This run uses the ASAP7 PDK with modified .lib files. The gates' delay, capacitance and power values were changed, so the results differ from those of the original ASAP7. The other PDK files (.lef, .gds, wire RC) are unchanged.

## src/rtl/falafel_fit_finder.sv

```systemverilog
// First-fit walker over the in-memory free list: returns the first block whose size
// covers the request, together with its predecessor, using one outstanding read at a time.
//
// state        | meaning
// IDLE         | waiting for a search request
// RD_SIZE_REQ  | requesting the size word of the current block
// RD_SIZE_WAIT | waiting for the size word, then fit check
// RD_NEXT_REQ  | requesting the next pointer of the current block
// RD_NEXT_WAIT | waiting for the next pointer, then end-of-list / hop-limit check
// RESP         | result presented until accepted
module falafel_fit_finder #(
    parameter int DATA_W   = 64,
    parameter int MAX_HOPS = 1024
) (
    input  logic              clk_i,
    input  logic              rst_ni,
    input  logic [DATA_W-1:0] free_list_ptr_i,
    input  logic              req_valid_i,
    output logic              req_ready_o,
    input  logic [DATA_W-1:0] req_size_i,
    output logic              mem_req_o,
    input  logic              mem_gnt_i,
    output logic [DATA_W-1:0] mem_addr_o,
    input  logic              mem_rvalid_i,
    input  logic [DATA_W-1:0] mem_rdata_i,
    output logic              rsp_valid_o,
    input  logic              rsp_ready_i,
    output logic              rsp_found_o,
    output logic [DATA_W-1:0] rsp_addr_o,
    output logic [DATA_W-1:0] rsp_prev_o,
    output logic [DATA_W-1:0] rsp_size_o,
    output logic              busy_o
);

    localparam int                HOP_W     = $clog2(MAX_HOPS + 1);
    localparam logic [HOP_W-1:0]  HOP_LIMIT = HOP_W'(MAX_HOPS);
    localparam logic [DATA_W-1:0] NEXT_OFS  = DATA_W'(DATA_W / 8);

    typedef enum logic [2:0] {
        IDLE,
        RD_SIZE_REQ,
        RD_SIZE_WAIT,
        RD_NEXT_REQ,
        RD_NEXT_WAIT,
        RESP
    } state_t;

    state_t            state;
    logic [DATA_W-1:0] size_q;
    logic [DATA_W-1:0] cur_q;
    logic [DATA_W-1:0] prev_q;
    logic [HOP_W-1:0]  hops_q;

    always_ff @(posedge clk_i or negedge rst_ni) begin
        if (!rst_ni) begin
            state       <= IDLE;
            size_q      <= '0;
            cur_q       <= '0;
            prev_q      <= '0;
            hops_q      <= '0;
            req_ready_o <= 1'b1;
            busy_o      <= 1'b0;
            mem_req_o   <= 1'b0;
            mem_addr_o  <= '0;
            rsp_valid_o <= 1'b0;
            rsp_found_o <= 1'b0;
            rsp_addr_o  <= '0;
            rsp_prev_o  <= '0;
            rsp_size_o  <= '0;
        end else begin
            case (state)
                IDLE: begin
                    if (req_valid_i && req_ready_o) begin
                        size_q      <= req_size_i;
                        cur_q       <= free_list_ptr_i;
                        prev_q      <= '0;
                        hops_q      <= '0;
                        req_ready_o <= 1'b0;
                        busy_o      <= 1'b1;
                        if (free_list_ptr_i == '0) begin
                            state       <= RESP;
                            rsp_valid_o <= 1'b1;
                            rsp_found_o <= 1'b0;
                            rsp_addr_o  <= '0;
                            rsp_prev_o  <= '0;
                            rsp_size_o  <= '0;
                        end else begin
                            state      <= RD_SIZE_REQ;
                            mem_req_o  <= 1'b1;
                            mem_addr_o <= free_list_ptr_i;
                        end
                    end
                end
                RD_SIZE_REQ: begin
                    if (mem_gnt_i) begin
                        mem_req_o <= 1'b0;
                        state     <= RD_SIZE_WAIT;
                    end
                end
                RD_SIZE_WAIT: begin
                    if (mem_rvalid_i) begin
                        hops_q <= hops_q + 1'b1;
                        if (mem_rdata_i >= size_q) begin
                            state       <= RESP;
                            rsp_valid_o <= 1'b1;
                            rsp_found_o <= 1'b1;
                            rsp_addr_o  <= cur_q;
                            rsp_prev_o  <= prev_q;
                            rsp_size_o  <= mem_rdata_i;
                        end else begin
                            state      <= RD_NEXT_REQ;
                            mem_req_o  <= 1'b1;
                            mem_addr_o <= cur_q + NEXT_OFS;
                        end
                    end
                end
                RD_NEXT_REQ: begin
                    if (mem_gnt_i) begin
                        mem_req_o <= 1'b0;
                        state     <= RD_NEXT_WAIT;
                    end
                end
                RD_NEXT_WAIT: begin
                    if (mem_rvalid_i) begin
                        // hops_q already counts the block just examined
                        if (mem_rdata_i == '0 || hops_q == HOP_LIMIT) begin
                            state       <= RESP;
                            rsp_valid_o <= 1'b1;
                            rsp_found_o <= 1'b0;
                            rsp_addr_o  <= '0;
                            rsp_prev_o  <= '0;
                            rsp_size_o  <= '0;
                        end else begin
                            prev_q     <= cur_q;
                            cur_q      <= mem_rdata_i;
                            state      <= RD_SIZE_REQ;
                            mem_req_o  <= 1'b1;
                            mem_addr_o <= mem_rdata_i;
                        end
                    end
                end
                RESP: begin
                    if (rsp_ready_i) begin
                        state       <= IDLE;
                        rsp_valid_o <= 1'b0;
                        req_ready_o <= 1'b1;
                        busy_o      <= 1'b0;
                    end
                end
                default: begin
                    state       <= IDLE;
                    mem_req_o   <= 1'b0;
                    rsp_valid_o <= 1'b0;
                    req_ready_o <= 1'b1;
                    busy_o      <= 1'b0;
                end
            endcase
        end
    end

endmodule
```

## config.mk

```make
export PLATFORM = asap7
export DESIGN_NAME = falafel_fit_finder
export DESIGN_NICKNAME = d
export VERILOG_FILES = /design/src/rtl/falafel_fit_finder.sv
export SDC_FILE = /design/constraint.sdc
export NUM_CORES = 1
export LEC_CHECK = 0
export ABC_CLOCK_PERIOD_IN_PS = 1000
export BUFFER_PORTS_ARGS = -buffer_cell BUFx4_ASAP7_75t_R
export CAP_MARGIN = 20
export CORE_ASPECT_RATIO = 1.2
export CORE_MARGIN = 2
export CORE_UTILIZATION = 50
export CORNER = WC
export CTS_CLUSTER_DIAMETER = 30
export DETAILED_ROUTE_END_ITERATION = 8
export PLACE_DENSITY = 0.77
export SYNTH_ARGS = -nofsm -noshare
export SYNTH_HDL_FRONTEND = slang
export SYNTH_SLANG_ARGS = --single-unit
export WC_NLDM_LIB_FILES = /design/modified/asap7sc7p5t_AO_RVT_SS_nldm_211120.lib /design/modified/asap7sc7p5t_INVBUF_RVT_SS_nldm_220122.lib /design/modified/asap7sc7p5t_OA_RVT_SS_nldm_211120.lib /design/modified/asap7sc7p5t_SIMPLE_RVT_SS_nldm_211120.lib /design/modified/asap7sc7p5t_SEQ_RVT_SS_nldm_220123.lib
```

## constraint.sdc

```tcl
# times in ps, capacitances in fF
create_clock -name clk_i -period 1000 [get_ports clk_i]
set_clock_uncertainty 15 [all_clocks]
set_input_delay 0 -clock clk_i [delete_from_list [all_inputs] [get_ports clk_i]]
set_output_delay 0 -clock clk_i [all_outputs]
set_load 2 [all_outputs]
```

## asap7_excerpts/config.mk

```make
# From asap7/config.mk (excerpt)
# A value set with ?= is a default, which the design's own settings replace.
export DONT_USE_CELLS          = *x1p*_ASAP7* *xp*_ASAP7*
export DONT_USE_CELLS          += SDF* ICG*
export PLACE_DENSITY ?= 0.60
export MIN_ROUTING_LAYER       ?= M2
export MIN_CLK_ROUTING_LAYER   ?= M4
export MAX_ROUTING_LAYER       ?= M7
```

## asap7_excerpts/tech.lef

```lef
# From asap7/lef/asap7_tech_1x_201209.lef (excerpt)
LAYER M1
  TYPE ROUTING ;
  DIRECTION VERTICAL ;
  PITCH 0.036 ;
  WIDTH 0.018 ;
END M1
LAYER M2
  TYPE ROUTING ;
  DIRECTION HORIZONTAL ;
  WIDTH 0.018 ;
  PITCH 0.045 0.036 ;
END M2
LAYER M3
  TYPE ROUTING ;
  DIRECTION VERTICAL ;
  PITCH 0.036 ;
  WIDTH 0.018 ;
END M3
LAYER M4
  TYPE ROUTING ;
  DIRECTION HORIZONTAL ;
  PITCH 0.048 ;
  WIDTH 0.024 ;
END M4
LAYER M5
  TYPE ROUTING ;
  DIRECTION VERTICAL ;
  PITCH 0.048 ;
  WIDTH 0.024 ;
END M5
LAYER M6
  TYPE ROUTING ;
  DIRECTION HORIZONTAL ;
  PITCH 0.064 ;
  WIDTH 0.032 ;
END M6
LAYER M7
  TYPE ROUTING ;
  DIRECTION VERTICAL ;
  PITCH 0.064 ;
  WIDTH 0.032 ;
  TYPE ROUTING ;
  DIRECTION VERTICAL ;
END M7
# From asap7/lef/asap7sc7p5t_28_R_1x_220121a.lef (excerpt)
SITE asap7sc7p5t
  CLASS CORE ;
  SIZE 0.054 BY 0.270 ;
END asap7sc7p5t
```

## asap7_excerpts/setRC.tcl

```tcl
# From asap7/setRC.tcl (excerpt)
# kohm/um and fF/um, for estimates until the routed wires are extracted.
set_layer_rc -layer M2 -resistance 4.62311E-02 -capacitance 1.84542E-01
set_layer_rc -layer M3 -resistance 3.63251E-02 -capacitance 1.53955E-01
set_layer_rc -layer M4 -resistance 2.03083E-02 -capacitance 1.89434E-01
set_layer_rc -layer M5 -resistance 1.93005E-02 -capacitance 1.71593E-01
set_layer_rc -layer M6 -resistance 1.18619E-02 -capacitance 1.76146E-01
set_layer_rc -layer M7 -resistance 1.25311E-02 -capacitance 1.47030E-01
set_wire_rc -signal -resistance 3.23151E-02 -capacitance 1.73323E-01
set_wire_rc -clock -resistance 5.13971E-02 -capacitance 1.44549E-01
```

## asap7_excerpts/modified/cells.lib

```liberty
/* Modified .lib (not the original ASAP7 values) */
/* An excerpt, not the whole library; the values are the modified ones that the flow read. Cells:
   for some kinds of gate, the type with the most instances after synthesis (run 1). It also covers
   part of the worst setup path after layout (run 1). Some of that path's arcs have their delay
   table, with only the index points near the path's slews and loads. Of an arc's conditions, only
   those that set its delay on the path are kept. Further tables are examples, with their first few
   index points only. All files have the units and conditions of the first. Other cells, attributes
   and tables are omitted. */
/* /design/modified/asap7sc7p5t_AO_RVT_SS_nldm_211120.lib (modified) */
library (asap7sc7p5t_AO_RVT_SS_nldm_211120) {
  delay_model : table_lookup;
  capacitive_load_unit (1,ff);
  leakage_power_unit : "1pW";
  time_unit : "1ps";
  voltage_unit : "1V";
  input_threshold_pct_fall : 50;
  input_threshold_pct_rise : 50;
  nom_voltage : 0.63;
  output_threshold_pct_fall : 50;
  output_threshold_pct_rise : 50;
  slew_lower_threshold_pct_fall : 10;
  slew_lower_threshold_pct_rise : 10;
  slew_upper_threshold_pct_fall : 90;
  slew_upper_threshold_pct_rise : 90;
  lu_table_template (delay_template_7x7_x1) {
    variable_1 : input_net_transition;
    variable_2 : total_output_net_capacitance;
  }
  cell (AO211x2_ASAP7_75t_R) {
    area : 0.23328;
    pin (Y) {
      direction : output;
      function : "(A1 * A2) + (B) + (C)";
      timing () {
        related_pin : "A1";
        timing_sense : positive_unate;
        timing_type : combinational;
        cell_fall (delay_template_7x7_x1) {
          index_1 ("20, 40");
          index_2 ("2.88, 5.76, 11.52");
          values ( \
            "60.792, 72.5198, 93.0207", \
            "65.6699, 77.3613, 97.8455" \
          );
        }
      }
    }
    pin (A1) {
      direction : input;
      capacitance : 0.986946;
    }
    pin (A2) {
      direction : input;
      capacitance : 0.928954;
    }
    pin (B) {
      direction : input;
      capacitance : 0.898562;
    }
    pin (C) {
      direction : input;
      capacitance : 0.945043;
    }
  }
  cell (AO21x1_ASAP7_75t_R) {
    area : 0.08748;
    leakage_power () {
      value : 877.564;
    }
    pin (Y) {
      direction : output;
      function : "(A1 * A2) + (B)";
    }
    pin (A1) {
      direction : input;
      capacitance : 0.601972;
    }
    pin (A2) {
      direction : input;
      capacitance : 0.618055;
    }
    pin (B) {
      direction : input;
      capacitance : 0.619095;
    }
  }
}
/* /design/modified/asap7sc7p5t_INVBUF_RVT_SS_nldm_220122.lib (modified) */
library (asap7sc7p5t_INVBUF_RVT_SS_nldm_211120) {
  lu_table_template (delay_template_7x7_x1) {
    variable_1 : input_net_transition;
    variable_2 : total_output_net_capacitance;
  }
  cell (BUFx2_ASAP7_75t_R) {
    area : 0.0729;
    leakage_power () {
      value : 1263.55;
    }
    pin (Y) {
      direction : output;
      function : "A";
      timing () {
        related_pin : "A";
        timing_sense : positive_unate;
        timing_type : combinational;
        cell_fall (delay_template_7x7_x1) {
          index_1 ("20, 40");
          index_2 ("1.44, 2.88");
          values ( \
            "26.6963, 30.4617", \
            "32.3913, 36.1629" \
          );
        }
      }
    }
    pin (A) {
      direction : input;
      capacitance : 0.57741;
    }
  }
  cell (INVx1_ASAP7_75t_R) {
    area : 0.04374;
    leakage_power () {
      value : 473.796;
    }
    pin (Y) {
      direction : output;
      function : "!A";
      timing () {
        related_pin : "A";
        timing_sense : negative_unate;
        timing_type : combinational;
        cell_rise (delay_template_7x7_x1) {
          index_1 ("5, 10, 20");
          index_2 ("0.72, 1.44");
          values ( \
            "9.43923, 13.8921", \
            "11.1202, 15.6038", \
            "14.4495, 19.0274" \
          );
        }
      }
    }
    pin (A) {
      direction : input;
      capacitance : 0.844998;
    }
  }
}
/* /design/modified/asap7sc7p5t_OA_RVT_SS_nldm_211120.lib (modified) */
library (asap7sc7p5t_OA_RVT_SS_nldm_211120) {
  lu_table_template (delay_template_7x7_x1) {
    variable_1 : input_net_transition;
    variable_2 : total_output_net_capacitance;
  }
  power_lut_template (power_template_7x7_x1) {
    variable_1 : input_transition_time;
    variable_2 : total_output_net_capacitance;
  }
  cell (OAI21x1_ASAP7_75t_R) {
    area : 0.11664;
    leakage_power () {
      value : 916.421;
    }
    pin (Y) {
      direction : output;
      function : "(!A1 * !A2) + (!B)";
      timing () {
        related_pin : "B";
        timing_sense : negative_unate;
        timing_type : combinational;
        when : "(!A1 * A2)";
        cell_rise (delay_template_7x7_x1) {
          index_1 ("10, 20");
          index_2 ("0.72, 1.44, 2.88");
          values ( \
            "8.40176, 10.4532, 14.5097", \
            "11.0267, 13.5227, 17.5634" \
          );
        }
      }
      internal_power () {
        related_pin : "B";
        when : "(!A1 * A2)";
        rise_power (power_template_7x7_x1) {
          index_1 ("5, 10, 20");
          index_2 ("0.72, 1.44, 2.88");
          values ( \
            "0.395676, 0.400626, 0.404971", \
            "0.388643, 0.393583, 0.400587", \
            "0.379158, 0.385812, 0.39048" \
          );
        }
      }
    }
    pin (A1) {
      direction : input;
      capacitance : 0.976828;
    }
    pin (A2) {
      direction : input;
      capacitance : 0.830649;
    }
    pin (B) {
      direction : input;
      capacitance : 1.10918;
    }
  }
}
/* /design/modified/asap7sc7p5t_SIMPLE_RVT_SS_nldm_211120.lib (modified) */
library (asap7sc7p5t_SIMPLE_RVT_SS_nldm_211120) {
  lu_table_template (delay_template_7x7_x1) {
    variable_1 : input_net_transition;
    variable_2 : total_output_net_capacitance;
  }
  power_lut_template (power_template_7x7_x1) {
    variable_1 : input_transition_time;
    variable_2 : total_output_net_capacitance;
  }
  cell (AND2x2_ASAP7_75t_R) {
    area : 0.08748;
    leakage_power () {
      value : 1084.06;
    }
    pin (Y) {
      direction : output;
      function : "(A * B)";
    }
    pin (A) {
      direction : input;
      capacitance : 0.474346;
    }
    pin (B) {
      direction : input;
      capacitance : 0.519811;
    }
  }
  cell (AND4x1_ASAP7_75t_R) {
    area : 0.10206;
    pin (Y) {
      direction : output;
      function : "(A * B * C * D)";
      timing () {
        related_pin : "B";
        timing_sense : positive_unate;
        timing_type : combinational;
        cell_rise (delay_template_7x7_x1) {
          index_1 ("20, 40");
          index_2 ("0.72, 1.44, 2.88, 5.76");
          values ( \
            "45.0093, 51.6696, 62.753, 82.5431", \
            "49.8478, 56.3548, 67.4175, 87.1856" \
          );
        }
      }
    }
    pin (A) {
      direction : input;
      capacitance : 0.586245;
    }
    pin (B) {
      direction : input;
      capacitance : 0.541597;
    }
    pin (C) {
      direction : input;
      capacitance : 0.537748;
    }
    pin (D) {
      direction : input;
      capacitance : 0.55807;
    }
  }
  cell (MAJx2_ASAP7_75t_R) {
    area : 0.13122;
    leakage_power () {
      value : 1452.95;
    }
    pin (Y) {
      direction : output;
      function : "(A * B) + (A * C) + (B * C)";
      timing () {
        related_pin : "A";
        timing_sense : positive_unate;
        timing_type : combinational;
        cell_rise (delay_template_7x7_x1) {
          index_1 ("5, 10, 20");
          index_2 ("1.44, 2.88");
          values ( \
            "44.7111, 53.0153", \
            "46.8619, 55.143", \
            "51.3698, 59.6327" \
          );
        }
      }
    }
    pin (A) {
      direction : input;
      capacitance : 0.561439;
    }
    pin (B) {
      direction : input;
      capacitance : 1.05669;
    }
    pin (C) {
      direction : input;
      capacitance : 0.891447;
    }
  }
  cell (NAND2x1_ASAP7_75t_R) {
    area : 0.08748;
    leakage_power () {
      value : 509.95;
    }
    pin (Y) {
      direction : output;
      function : "(!A) + (!B)";
      timing () {
        related_pin : "A";
        timing_sense : negative_unate;
        timing_type : combinational;
        cell_rise (delay_template_7x7_x1) {
          index_1 ("5, 10");
          index_2 ("0.72, 1.44, 2.88");
          values ( \
            "19.776, 26.0467, 38.3239", \
            "21.9483, 28.2728, 40.601" \
          );
        }
      }
    }
    pin (A) {
      direction : input;
      capacitance : 0.878654;
    }
    pin (B) {
      direction : input;
      capacitance : 0.878222;
    }
  }
  cell (NOR2x1_ASAP7_75t_R) {
    area : 0.08748;
    leakage_power () {
      value : 1163.18;
    }
    pin (Y) {
      direction : output;
      function : "(!A * !B)";
      timing () {
        related_pin : "A";
        timing_sense : negative_unate;
        timing_type : combinational;
        cell_rise (delay_template_7x7_x1) {
          index_1 ("5, 10, 20");
          index_2 ("0.72, 1.44, 2.88");
          values ( \
            "17.9887, 23.9873, 35.8536", \
            "20.0941, 26.1372, 38.0523", \
            "23.7388, 29.8271, 41.8147" \
          );
        }
      }
    }
    pin (A) {
      direction : input;
      capacitance : 1.3633;
    }
    pin (B) {
      direction : input;
      capacitance : 1.3857;
    }
  }
  cell (OR4x1_ASAP7_75t_R) {
    area : 0.10206;
    leakage_power () {
      value : 526.805;
    }
    pin (Y) {
      direction : output;
      function : "(A) + (B) + (C) + (D)";
      timing () {
        related_pin : "D";
        timing_sense : positive_unate;
        timing_type : combinational;
        cell_fall (delay_template_7x7_x1) {
          index_1 ("80, 160, 320");
          index_2 ("0.72, 1.44, 2.88");
          values ( \
            "56.7503, 62.0672, 70.4702", \
            "62.4356, 68.0222, 76.801", \
            "70.9132, 76.8978, 86.2262" \
          );
        }
      }
      internal_power () {
        related_pin : "D";
        rise_power (power_template_7x7_x1) {
          index_1 ("5, 10");
          index_2 ("0.72, 1.44");
          values ( \
            "0.128553, 0.133017", \
            "0.125667, 0.13003" \
          );
        }
      }
    }
    pin (A) {
      direction : input;
      capacitance : 0.520749;
    }
    pin (B) {
      direction : input;
      capacitance : 0.479287;
    }
    pin (C) {
      direction : input;
      capacitance : 0.475502;
    }
    pin (D) {
      direction : input;
      capacitance : 0.493449;
    }
  }
  cell (TIEHIx1_ASAP7_75t_R) {
    area : 0.04374;
    leakage_power () {
      value : 0.936672;
    }
    pin (H) {
      direction : output;
      function : "1";
    }
  }
  cell (XOR2x2_ASAP7_75t_R) {
    area : 0.16038;
    leakage_power () {
      value : 2567.39;
    }
    pin (Y) {
      direction : output;
      function : "(A * !B) + (!A * B)";
      timing () {
        related_pin : "A";
        timing_sense : negative_unate;
        timing_type : combinational;
        when : "B";
        cell_rise (delay_template_7x7_x1) {
          index_1 ("80, 160");
          index_2 ("1.44, 2.88");
          values ( \
            "83.1369, 90.4952", \
            "98.48, 105.848" \
          );
        }
      }
    }
    pin (A) {
      direction : input;
      capacitance : 1.2031;
    }
    pin (B) {
      direction : input;
      capacitance : 1.27964;
    }
  }
}
/* /design/modified/asap7sc7p5t_SEQ_RVT_SS_nldm_220123.lib (modified) */
library (asap7sc7p5t_SEQ_RVT_SS_nldm_220123) {
  lu_table_template (delay_template_7x7) {
    variable_1 : input_net_transition;
    variable_2 : total_output_net_capacitance;
  }
  power_lut_template (passive_power_template_7x1) {
    variable_1 : input_transition_time;
  }
  cell (DFFASRHQNx1_ASAP7_75t_R) {
    area : 0.37908;
    leakage_power () {
      value : 2883.16;
    }
    pin (QN) {
      direction : output;
      function : "IQN";
      timing () {
        related_pin : "CLK";
        timing_sense : non_unate;
        timing_type : rising_edge;
        cell_fall (delay_template_7x7) {
          index_1 ("10, 20, 40, 80");
          index_2 ("2.88, 5.76, 11.52");
          values ( \
            "117.383, 140.177, 176.477", \
            "121.471, 144.276, 180.553", \
            "129.145, 151.935, 188.25", \
            "141.414, 164.227, 200.548" \
          );
        }
      }
    }
    pin (CLK) {
      direction : input;
      capacitance : 0.568516;
      internal_power () {
        when : "(!D * !RESETN * !SETN * !QN)";
        rise_power (passive_power_template_7x1) {
          index_1 ("5, 10, 20");
          values ( \
            "0.216513, 0.21491, 0.21237" \
          );
        }
      }
    }
    pin (D) {
      direction : input;
      capacitance : 0.691432;
    }
    pin (RESETN) {
      direction : input;
      capacitance : 0.922273;
    }
    pin (SETN) {
      direction : input;
      capacitance : 1.3446;
    }
    ff (IQN,IQNN) {
      clear : "!SETN";
      clocked_on : "CLK";
      next_state : "!D";
      preset : "!RESETN";
    }
  }
}
```

(results with the modified .lib)
[Yosys cells after proc, flatten, opt, wreduce, memory -nomap -nowiden]
Index checks and enable logic that the tools add are counted.
Storage, ports and cells
  register bits after elaboration: 467
  output and inout bits: 261
Cells by class
  order comparisons: 1
  add/sub/neg operators: 2
  bitwise operators: 3
  reduce and logical (&&, ||, !) cells: 19
  muxes and demuxes: 65
  eq/ne operators: 19
Operators by type and width (count)
  64-bit 2-to-1 mux: 20
  64-bit one-hot mux with 3 select lines: 4
  64-bit one-hot mux with 2 select lines: 2
  64-bit logical NOT: 2
  64-bit by 4-bit adder with 64-bit output (second input constant): 1
  64-bit greater-or-equal comparator: 1
  3-bit 2-to-1 mux: 9
  2-bit inequality test (second input constant): 12
  11-bit 2-to-1 mux: 2
  11-bit one-hot mux with 2 select lines: 1
  1-bit 2-to-1 mux: 21
  3-bit one-hot mux with 6 select lines: 1
  8-bit AND reduction: 2
  7-bit AND reduction: 2
  11-bit by 1-bit adder with 11-bit output (second input constant): 1
  11-bit == test (second input constant): 1
  1-bit one-hot mux with 5 select lines: 2
  1-bit one-hot mux with 3 select lines: 3
  3-bit by 2-bit == test with 1-bit output (second input constant): 2
  3-bit == test (second input constant): 2
  3-bit AND reduction: 2
  6-bit AND reduction: 1
  4-bit AND reduction: 1
  2-bit nonzero test: 2
  other kinds (10): 12

[Longest topological paths before layout]
Gate-level depths: netlist (run 1).
  word-level depth: 5
  gate-level depth with buffers: 12
  mapped depth without buffers: 9

[Worst setup path before layout (run 1)]
Ideal clock, no wire load.
  path kind: register to register
  start point: register size_q[19]
  end point: register rsp_addr_o[10]
  setup slack: 252.0 ps
  arrival: 690.8 ps
  buffers on the path: 2
  cell stages (with the launch flop): 12
  cells stage by stage: DFFASRHQNx1 XOR2x2 OA211x2 AO221x1 AO221x1 AO221x1 OAI21x1 AO211x2 NOR2x1 BUFx3 BUFx2 OAI21x1
Between the ends
  longest elaborated chain between the ends: 3
Ends and longest elaborated chain
  start: declaration: RTL line 49  | logic [DATA_W-1:0] size_q;
  start signal: assignment: RTL line 74  | size_q <= req_size_i;
  64-bit greater-or-equal comparator: RTL line 103  | if (mem_rdata_i >= size_q) begin
  2-bit inequality test (no source line)
  7-bit AND reduction (no source line)
  end signal: assignment: RTL line 107  | rsp_addr_o <= cur_q;
  end: declaration: RTL line 29  | output logic [DATA_W-1:0] rsp_addr_o,
Every way passes these cells.
A chain may end at the register's enable or synchronous reset.

[Worst setup path in the final report (run 1)]
  start point: register size_q[62]
  end point: register rsp_size_o[9]
Between the ends
  longest elaborated chain between the ends: 3
Ends and longest elaborated chain
  64-bit greater-or-equal comparator: RTL line 103
  2-bit inequality test (no source line)
  7-bit AND reduction (no source line)
  end signal: assignment: RTL line 109  | rsp_size_o <= mem_rdata_i;
  end: declaration: RTL line 31  | output logic [DATA_W-1:0] rsp_size_o,
Every way passes these cells.

[Use of the excerpt's cells after synthesis (run 1)]
Instances and area
  DFFASRHQNx1: count 467, area of all instances 177.030 µm²
  INVx1: count 341, area of all instances 14.915 µm²
  OR4x1: count 223, area of all instances 22.759 µm²
  AO21x1: count 223, area of all instances 19.508 µm²
  OAI21x1: count 219, area of all instances 25.544 µm²
  BUFx2: count 185, area of all instances 13.486 µm²
  NOR2x1: count 103, area of all instances 9.010 µm²
  NAND2x1: count 91, area of all instances 7.961 µm²
  AND2x2: count 84, area of all instances 7.348 µm²
  XOR2x2: count 55, area of all instances 8.821 µm²
  AND4x1: count 13, area of all instances 1.327 µm²
  MAJx2: count 7, area of all instances 0.919 µm²
  AO211x2: count 2, area of all instances 0.467 µm²
  TIEHIx1: count 1, area of all instances 0.044 µm²
  other types (20): count 486, area of all instances 55.404 µm²
  all cells: count 2500, area of all instances 364.544 µm²

[Worst setup path after layout (run 1), arc by arc]
Extracted parasitics: loads include the wires, and delays are computed at the effective capacitance, not at the whole load.
Start of the path
  path kind: register to register
  clock arrival at the launching flip-flop: 121.6 ps
Arc by arc
  DFFASRHQNx1: pins CLK->QN, transitions rise->fall, wire delay to the input 0.0 ps, slew at the input 24.8 ps, fanout 3, output load 4.36 fF, cell delay 134.7 ps, output arrival 256.3 ps
  XOR2x2: pins A->Y, transitions fall->rise, wire delay to the input 0.6 ps, slew at the input 85.9 ps, fanout 1, output load 0.93 fF, cell delay 81.6 ps, output arrival 338.5 ps
  AND4x1: pins B->Y, transitions rise->rise, wire delay to the input 0.1 ps, slew at the input 21.8 ps, fanout 2, output load 1.82 fF, cell delay 54.9 ps, output arrival 393.5 ps
  AND4x1: pins C->Y, transitions rise->rise, wire delay to the input 0.2 ps, slew at the input 38.8 ps, fanout 2, output load 2.80 fF, cell delay 66.8 ps, output arrival 460.5 ps
  AND5x1: pins A->Y, transitions rise->rise, wire delay to the input 0.6 ps, slew at the input 53.4 ps, fanout 2, output load 2.73 fF, cell delay 77.0 ps, output arrival 538.1 ps
  AND5x1: pins A->Y, transitions rise->rise, wire delay to the input 0.4 ps, slew at the input 53.8 ps, fanout 1, output load 2.26 fF, cell delay 74.1 ps, output arrival 612.6 ps
  OAI21x1: pins B->Y, transitions rise->fall, wire delay to the input 0.6 ps, slew at the input 47.1 ps, fanout 3, output load 2.39 fF, cell delay 27.0 ps, output arrival 640.1 ps
  AO211x2: pins A1->Y, transitions fall->fall, wire delay to the input 0.1 ps, slew at the input 30.8 ps, fanout 2, output load 3.06 fF, cell delay 64.0 ps, output arrival 704.2 ps
  BUFx10: pins A->Y, transitions fall->fall, wire delay to the input 0.5 ps, slew at the input 36.7 ps, fanout 56, output load 41.46 fF, cell delay 42.4 ps, output arrival 747.0 ps
  BUFx24: pins A->Y, transitions fall->fall, wire delay to the input 1.6 ps, slew at the input 52.4 ps, fanout 67, output load 51.09 fF, cell delay 44.3 ps, output arrival 792.9 ps
  BUFx24: pins A->Y, transitions fall->fall, wire delay to the input 26.3 ps, slew at the input 92.3 ps, fanout 73, output load 53.35 fF, cell delay 54.0 ps, output arrival 873.2 ps
  OR4x1: pins D->Y, transitions fall->fall, wire delay to the input 51.5 ps, slew at the input 166.6 ps, fanout 1, output load 0.93 fF, cell delay 64.4 ps, output arrival 989.1 ps
  BUFx2: pins A->Y, transitions fall->fall, wire delay to the input 0.1 ps, slew at the input 23.2 ps, fanout 1, output load 1.25 fF, cell delay 27.1 ps, output arrival 1016.3 ps
  OAI21x1: pins B->Y, transitions fall->rise, wire delay to the input 0.1 ps, slew at the input 11.3 ps, fanout 1, output load 0.96 fF, cell delay 9.4 ps, output arrival 1025.8 ps
  BUFx2: pins A->Y, transitions rise->rise, wire delay to the input 0.1 ps, slew at the input 42.6 ps, fanout 1, output load 1.10 fF, cell delay 29.2 ps, output arrival 1055.1 ps
At the end point
  arrival: 1055.3 ps
  data required time: 1062.1 ps
  setup slack: 6.8 ps

(results with the modified .lib)
==> flow_results.org, run 1 <==
** Clock tree
- Clock tree synthesis inserted a total of 25 buffers.
- Clock net sink count :: around 470
- Worst-skew pair later-pin latency :: 125 ps
- Count of buffers added by post-CTS timing repair for setup :: 0
- The tree is rooted in a BUFx8_ASAP7_75t_R.
- Deepest level of the CTS H-tree :: 1
- Clock buffer depth :: 3
- CTS Hold Buffers Added :: 706
- TritonCTS clock tree :: done
- CTS clk-pin slew, worst paths :: 25 ps

** Timing
- The worst pin sits at a relative slew slack of -14.5%.
- Dividing the final minimum period by the clock period gives 99.3%.
- Number of hold-slack violations in the final timing report :: 0
- Final hold analysis gives a worst-case slack of 0.847 ps.
- Setup violations remaining at the end of the flow were counted as 0.
- Summed over all failing endpoints, the final setup total negative slack is 0 ps.
- The smallest clock period supported by the final layout is computed as between 900 and 1000 ps.
- Number of slew-limit violations in the final report :: 54
- Top achievable clock speed :: 1010 MHz
- Transition time of the tightest slew-check pin :: 366 ps
- RSZ-0062 raised after global routing :: no

** Setup path
- On the critical path, the stage with the largest delay is an instance of DFFASRHQNx1_ASAP7_75t_R.
- In this run the register-to-register setup slack is 7 ps.
- Type of element launching the critical path :: register
- Critical setup path kind :: register to register
- Along the worst path, the maximum fanout reaches 73.
- For the worst setup path, the data arrival time is 1055 ps.
- The cell family contributing the most delay on the critical path is simple AND/OR/NAND/NOR gates.
- Buffers & Inverters on Critical Path :: 5
- STA puts the critical path data required time at 1062 ps.
- In this design, the stage delay of the slowest critical-path cell is 135 ps.
- The worst setup path is captured at a register.
- The critical path goes through XOR2x2 > AND4x1 > AND4x1 > AND5x1 > AND5x1 > OAI21x1 > AO211x2 > BUFx10 > BUFx24 > BUFx24 > OR4x1 > BUFx2 > OAI21x1 > BUFx2.

** Run status
- The final reports fail on slew limit.
- Status :: complete, but fails checks

** Finish
- 0 antenna diodes ended up in the layout.
- With fillers left out, the area of the finished cells amounts to 500 sq um.
- Of the cells placed in the final design, the portion with a size suffix greater than 1 is 41.0%.
- Total Nets Final :: 4314
- Layout area overhead :: 37.1%

** Die
- Starting Density :: 50.9%
- The die covers 962 sq um.
- In this run the vertical extent of the chip is 33.6 um.
- During I/O placement, the number of pins put on the boundary was 459.
- The die is 28.6 um wide.
- Area inside the core boundary :: 716 sq um
- The floorplan has around 110 rows.

** Power
- Internal power component :: approximately 0.0019 W
- Max IR drop VDD :: about 3000 uV
- Dividing total power by cell area gives a power density of a little over 6000 nW/um^2.
- Clock power share :: 12.3%
- Standby leakage power :: 3620 nW
- Fraction of power spent switching nets :: 38.4%
- Net switching power figure :: about 0.0012 W
- Sequential cells account for 31.1% of the total power.
- Of the total power, combinational logic draws 56.6%.

** Place
- Buffers on Ports :: approximately 460
- Post-Place Cell Area :: 428 sq um
- Routability-driven placement finished with a final weighted congestion of 0.646.
- DPL Wire Length :: 7.74 mm

** Drt
- Remaining DRCs :: 0
- Detailed Routing Iterations Pass 1 :: 4
- Routed via count :: 33900
- After detailed routing, the number of vias per cell comes to 7.79.
- Antenna violation net count after detailed routing :: 0
- Summed over all layers, the routed wires come to 12.9 mm.
- After detailed routing, the average wire length per cell comes to 2.96 um.
- Violation count after the first detailed-route iteration :: around 1100

** Global route
- GR Overflow Total :: 0
- The first global-routing pass estimated 17.6 mm of wire.
- Overall Global Routing Usage :: between 10% and 20%
- Most utilized layer in the global route result :: M2
- In the global route stage, M2 resource usage came out at 30.2%.
- Entering global routing, the biggest net connects 195 pins.
- M4 Usage GRT :: 6.02%
- The via count of the first global-routing pass came to approximately 30000.
- Global routing consumed, on the M3 layer, 29.8% of the routing resources.

** Synth
- Synth warnings :: 1
- Proportion of synthesized chip area in sequential cells :: 48.6%
- Leading cell types by count after synthesis :: DFFASRHQNx1_ASAP7_75t_R (467), INVx1_ASAP7_75t_R (341), AO21x1_ASAP7_75t_R (223), OR4x1_ASAP7_75t_R (223), OAI21x1_ASAP7_75t_R (219)
- The mapped netlist covers 365 sq um.
- After synthesis, the share of flip-flops with an asynchronous set or reset is 100%.
- In this run, distinct cell masters in the synthesized netlist total 34.
- Synth area leader :: DFFASRHQNx1_ASAP7_75t_R
- Gate Count Post-Synth :: 2500
- Yosys attributes the largest share of cell area to DFFASRHQNx1_ASAP7_75t_R (49%), OAI21x1_ASAP7_75t_R (7.0%), OR4x1_ASAP7_75t_R (6.2%).
- Counting flops and latches in the post-synthesis netlist gives between 400 and 500.
- Synth Area per Inst :: 0.146 sq um
- Primary flip-flop cell chosen by synthesis mapping :: DFFASRHQNx1_ASAP7_75t_R
- Among all cell types in the netlist, the one instantiated most often is DFFASRHQNx1_ASAP7_75t_R.
- The share of synthesized area in the top cell type comes to 48.6%.

** Worst hold path
- Hold WC Path Type :: input port to asynchronous set/reset pin

** Job
- Number of violations of the max-capacitance limit :: 0
-- per-stage QoR --
step | power (W) | setup slack (ps) | instances | util [%]
2_1_floorplan | 0.00205 | 252 | 2966 | -
3_3_place_gp | 0.00243 | 178 | 3479 | 59.7
3_5_place_dp | 0.00245 | 170 | 3479 | 59.7
4_1_cts | 0.00296 | 149 | 4229 | 68.2
5_1_grt | 0.00313 | 6.50 | 4349 | 69.7
6_report | 0.00306 | 6.82 | 4349 | 69.7
-- sequential cells by signal, summed over array words and instances, names as in the netlist --
signal       cells
cur_q           64
mem_addr_o      64
prev_q          64
rsp_addr_o      64
rsp_prev_o      64
rsp_size_o      64
size_q          64
hops_q          11
state            3
busy_o           1
mem_req_o        1
req_ready_o      1
rsp_found_o      1
rsp_valid_o      1
-- layout make-up --
class	instances	area [sq um]
clock buffers	33	8.34
fillers	3105	217
clock inverters	11	1.12
repair buffers	1315	113
multi-input cells	1499	158
well taps	216	6.30
tie cells	467	20.4
flip-flops and latches	467	177
inverters	341	14.9
-- cell usage in the layout, fill, tap and decap left out, drive strengths merged, types with 25 or more instances in the layout --
master     Yosys  layout
NAND2         92      92
OAI22         65      65
XOR2          55      55
OR3           46      46
OA21          99      99
BUF          192    1348
OR4          223     223
OA211         25      25
INV          341     351
AO21         223     223
OR2           27      27
AOI21         49      49
AND3          69      69
TIEHI          1     467
XNOR2         33      33
NOR2         103     103
AND2          84      84
DFFASRHQN    467     467
OAI21        219     219
-- routing by layer --
metal,up-vias,wire [um]
M5,30,795
M4,711,2270
M6,14,27
M2,17800,3470
M7,-,40
M3,4079,6250
M1,11300,-
-- logic make-up after synthesis --
logic type,count (synthesis),synth area share [%]
other cells,1,0.0120
simple gates,687,17.7
fa+ha+maj,7,0.252
compound gates,717,21.6
xor+xnor,88,3.87
flops,467,48.6
buf+inv,533,7.96
-- path summary, 6_finish.rpt --
path	startpoint	end	depth (start not counted)
max	size_q[62]$_DFFE_PN0P_	rsp_size_o[9]$_DFFE_PN0P_	14
min	rst_ni	rsp_size_o[41]$_DFFE_PN0P_	7
max reg2reg	size_q[62]$_DFFE_PN0P_	rsp_size_o[9]$_DFFE_PN0P_	14
min reg2reg	prev_q[38]$_DFFE_PN0P_	prev_q[38]$_DFFE_PN0P_	1
max in group asynchronous	rst_ni	req_ready_o$_DFFE_PN1P_	9
min in group clk_i	req_size_i[35]	size_q[35]$_DFFE_PN0P_	6
-- power groups by stage --
stage	combinational [W]	sequential, W	clock (W)
after detailed placement	0.00151	0.000945	0
after CTS	0.00165	0.000937	0.000374
after floorplan	0.00116	0.000892	0
after global routing	0.00178	0.000960	0.000388
final	0.00173	0.000951	0.000377
after global placement	0.00149	0.000938	0
-- worst register-to-register path: stages (launching register included) --
cell and delay, ps:
DFFASRHQNx1_ASAP7_75t_R 135, XOR2x2_ASAP7_75t_R 82, AND4x1_ASAP7_75t_R 55, AND4x1_ASAP7_75t_R 67, AND5x1_ASAP7_75t_R 78, AND5x1_ASAP7_75t_R 74
OAI21x1_ASAP7_75t_R 28, AO211x2_ASAP7_75t_R 64, BUFx10_ASAP7_75t_R 43, BUFx24_ASAP7_75t_R 46, BUFx24_ASAP7_75t_R 80, OR4x1_ASAP7_75t_R 116
BUFx2_ASAP7_75t_R 27, OAI21x1_ASAP7_75t_R 10, BUFx2_ASAP7_75t_R 29
No activity file was read; power rests on OpenSTA's default activity.
==> run 2: changes to the inputs <==
--- a/config.mk
+++ b/config.mk
@@ -14,7 +14,7 @@
 export CORNER = WC
 export CTS_CLUSTER_DIAMETER = 30
 export DETAILED_ROUTE_END_ITERATION = 8
-export PLACE_DENSITY = 0.77
+export PLACE_DENSITY_LB_ADDON = 0.2
 export SYNTH_ARGS = -nofsm -noshare
 export SYNTH_HDL_FRONTEND = slang
 export SYNTH_SLANG_ARGS = --single-unit
(results with the modified .lib)
==> flow_results.org, run 2 (synthesized netlist as in run 1, its figures left out) <==
** Run status
- The flow ran to the end, but the final reports show violations.
- Violated checks :: hold timing, slew limit

** Timing
- For the pin with the worst max-slew slack, the measured transition is 379 ps.
- The tightest hold path in the finished design has a slack of -12.8 ps.
- In this run the tightest slew margin relative to its limit is -18.4%.
- Number of hold-slack violations in the final timing report :: 3
- Top achievable clock speed :: 1090 MHz
- After layout, the minimum clock period comes to just over 900 ps.
- Number of slew-limit violations in the final report :: 95
- RSZ-0062 raised after global routing :: no
- Of the available clock period, the critical path in the final layout requires 91.7%.
- Setup Viol. Count Final :: 0
- For the final routed database, the setup TNS stands at 0 ps.

** Drt
- For this block, the via count after detailed routing is approximately 34000.
- In this run, the number of DRC markers left after iteration 0 of detailed routing was between 1000 and 1500.
- After detailed routing, the number of remaining DRC violations is 0.
- Dividing the detail-routed via count by the number of cells gives 7.71.
- The count of nets left with antenna violations once routing finished came out at 0.
- Detailed Routing Iterations Pass 1 :: 4
- After detailed routing, the total wire length is 12.8 mm.
- After detailed routing, the average wire length per cell comes to 2.93 um.

** Finish
- Ratio of cells with drive above 1 in the final layout :: 41.3%
- Leaving out fill and tap cells, the most frequent cells in the layout are BUFx2_ASAP7_75t_R (844), DFFASRHQNx1_ASAP7_75t_R (467), TIEHIx1_ASAP7_75t_R (467), BUFx4_ASAP7_75t_R (457), INVx1_ASAP7_75t_R (341).
- For this run, the post-layout net count is 4328.
- The repair_antennas step left the layout with diodes totalling 0.
- Counting the fill cells in the layout gives 3251.
- The area growth from synthesis to layout is 37.0%.
- Most common library cell in the layout ignoring fill and taps :: BUFx2_ASAP7_75t_R

** Global route
- First-pass GRT wire length :: roughly 18 mm
- Vias in the first global route :: 29100
- Overall Global Routing Usage :: 14.3%
- GR Overflow Total :: 0
- Entering global routing, the biggest net connects 195 pins.

** Clock tree
- At the later pin of the worst-skew pair, clock insertion delay measures 124 ps.
- Number of buffers created by CTS :: 26
- The number of hold buffers added after CTS was slightly above 700.
- TritonCTS clock tree :: done
- In this run the deepest clock path goes through 3 buffers.
- Clock net sink count :: approximately 470
- In this run the number of H-tree levels came out at 1.
- After clock tree synthesis, the clock-pin slew on the worst setup and hold paths is 23 ps.
- Count of buffers added by post-CTS timing repair for setup :: 0
- In this run the clock root is driven by a BUFx8_ASAP7_75t_R.

** Setup path
- Worst EP required :: 1066 ps
- In this run the critical register-to-register path is captured at rsp_addr_o[0]$_DFFE_PN0P_.
- The setup path with the least slack is of type register to register.
- For the worst flop-to-flop path, the logic depth is 11.
- For the worst setup path, the data arrival time is 983 ps.
- R2r startpoint :: size_q[60]$_DFFE_PN0P_
- STA classifies the critical path endpoint as a register.
- Type of element launching the critical path :: register
- For flop-to-flop paths, the worst setup slack is 83 ps.
- In this run the worst path has a maximum fanout of 40.

** Worst hold path
- Hold WC Path Type :: input port to asynchronous set/reset pin

** Power
- Power density normalized to cell area :: 6120 nW/um^2
- Standby leakage power :: 3610 nW
- VDD sags by at most 5510 uV.
- Overall power of the completed layout :: between 0.003 and 0.004 W

** Die
- Starting Density :: 50.9%
- I/O pin cnt :: 459
- Die Footprint :: between 900 and 1000 sq um
- In this run the vertical extent of the chip is about 34 um.
- Row cnt :: 108
- Chip width :: around 29 um
- Area inside the core boundary :: 716 sq um

** Place
- Buffers on Ports :: 458
- Summed over all nets, the half-perimeter wirelength after detailed placement is 7.83 mm.
- Routability congestion estimate :: ~0.61

** Job
- Number of violations of the max-capacitance limit :: 0
==> run 2: cell count changes in the layout (fill, tap and decap cells not counted) <==
| cell | delta |
|---|---|
| BUFx2_ASAP7_75t_R | +15 |
| INVx2_ASAP7_75t_R | +2 |
| BUFx24_ASAP7_75t_R | -6 |
| CKINVDCx10_ASAP7_75t_R | +1 |
| INVx5_ASAP7_75t_R | +1 |
| BUFx6f_ASAP7_75t_R | +4 |
| BUFx5_ASAP7_75t_R | +1 |
| CKINVDCx5p33_ASAP7_75t_R | -1 |
| BUFx16f_ASAP7_75t_R | +1 |
| BUFx3_ASAP7_75t_R | -1 |
==> run 2: layer usage <==
metal | track usage (%) | wire [um] | up-vias
M7 | 0 | 5 | -
M6 | 0 | 30 | 4
M5 | 3.37 | 607 | 32
M4 | 6.14 | 2250 | 554
M3 | 29.5 | 6200 | 3767
M2 | 31.3 | 3680 | 18000
M1 | - | - | 11300
==> run 2: worst max-delay path by stage <==
stage | startpoint | endpoint | slack, ps | cells after the start
final | size_q[60]$_DFFE_PN0P_ | rsp_addr_o[0]$_DFFE_PN0P_ | 83 | 11
after global placement | size_q[61]$_DFFE_PN0P_ | rsp_addr_o[1]$_DFFE_PN0P_ | 137 | 11
after CTS | size_q[60]$_DFFE_PN0P_ | rsp_addr_o[0]$_DFFE_PN0P_ | 117 | 11
after floorplan | size_q[19]$_DFFE_PN0P_ | rsp_addr_o[10]$_DFFE_PN0P_ | 252 | 11
after detailed placement | size_q[61]$_DFFE_PN0P_ | rsp_addr_o[0]$_DFFE_PN0P_ | 124 | 11
after global routing | size_q[60]$_DFFE_PN0P_ | rsp_addr_o[0]$_DFFE_PN0P_ | 68 | 11
==> run 2: area by class of cell <==
type,count,area [sq um],area share (%)
clock inverter,14,1.37,0.274
multi-input combinational,1499,158,31.7
inverter,341,14.9,2.99
clock buffer,34,8.66,1.73
sequential,467,177,35.4
tap,216,6.30,1.26
timing repair buffer,1328,112,22.5
tie,467,20.4,4.09
==> run 2: metrics by stage <==
step	std cells	cell area [sq um]	worst slack (ps)	hold slack, ps	util [%]
after CTS	4245	490	117	-42.4	68.4
after global routing	4366	499	68.1	1.25	69.7
after detailed placement	3488	428	124	0.905	59.8
after global placement	3488	428	137	3.83	59.8
final	4366	499	83.2	-12.8	69.7
after floorplan	2966	385	252	-62.6	-
==> run 2: worst max-delay path, cell delays in order, from the launching register on <==
cell and delay (ps):
DFFASRHQNx1_ASAP7_75t_R 134, XOR2x2_ASAP7_75t_R 84, AND4x1_ASAP7_75t_R 61, AND4x1_ASAP7_75t_R 64, AND5x1_ASAP7_75t_R 69, AND5x1_ASAP7_75t_R 70, OAI21x1_ASAP7_75t_R 27, AO211x2_ASAP7_75t_R 63
NOR2x1_ASAP7_75t_R 67, BUFx6f_ASAP7_75t_R 48, BUFx3_ASAP7_75t_R 81, OA21x2_ASAP7_75t_R 55
==> run 2: report_power, final <==
part / internal (W) / leakage [nW] / switching [W]
logic: 0.000963 / 2730 / 0.000747
clock network: 0.000200 / 136 / 0.000192
registers: 0.000710 / 744 / 0.000240
total: 0.00187 / 3610 / 0.00118
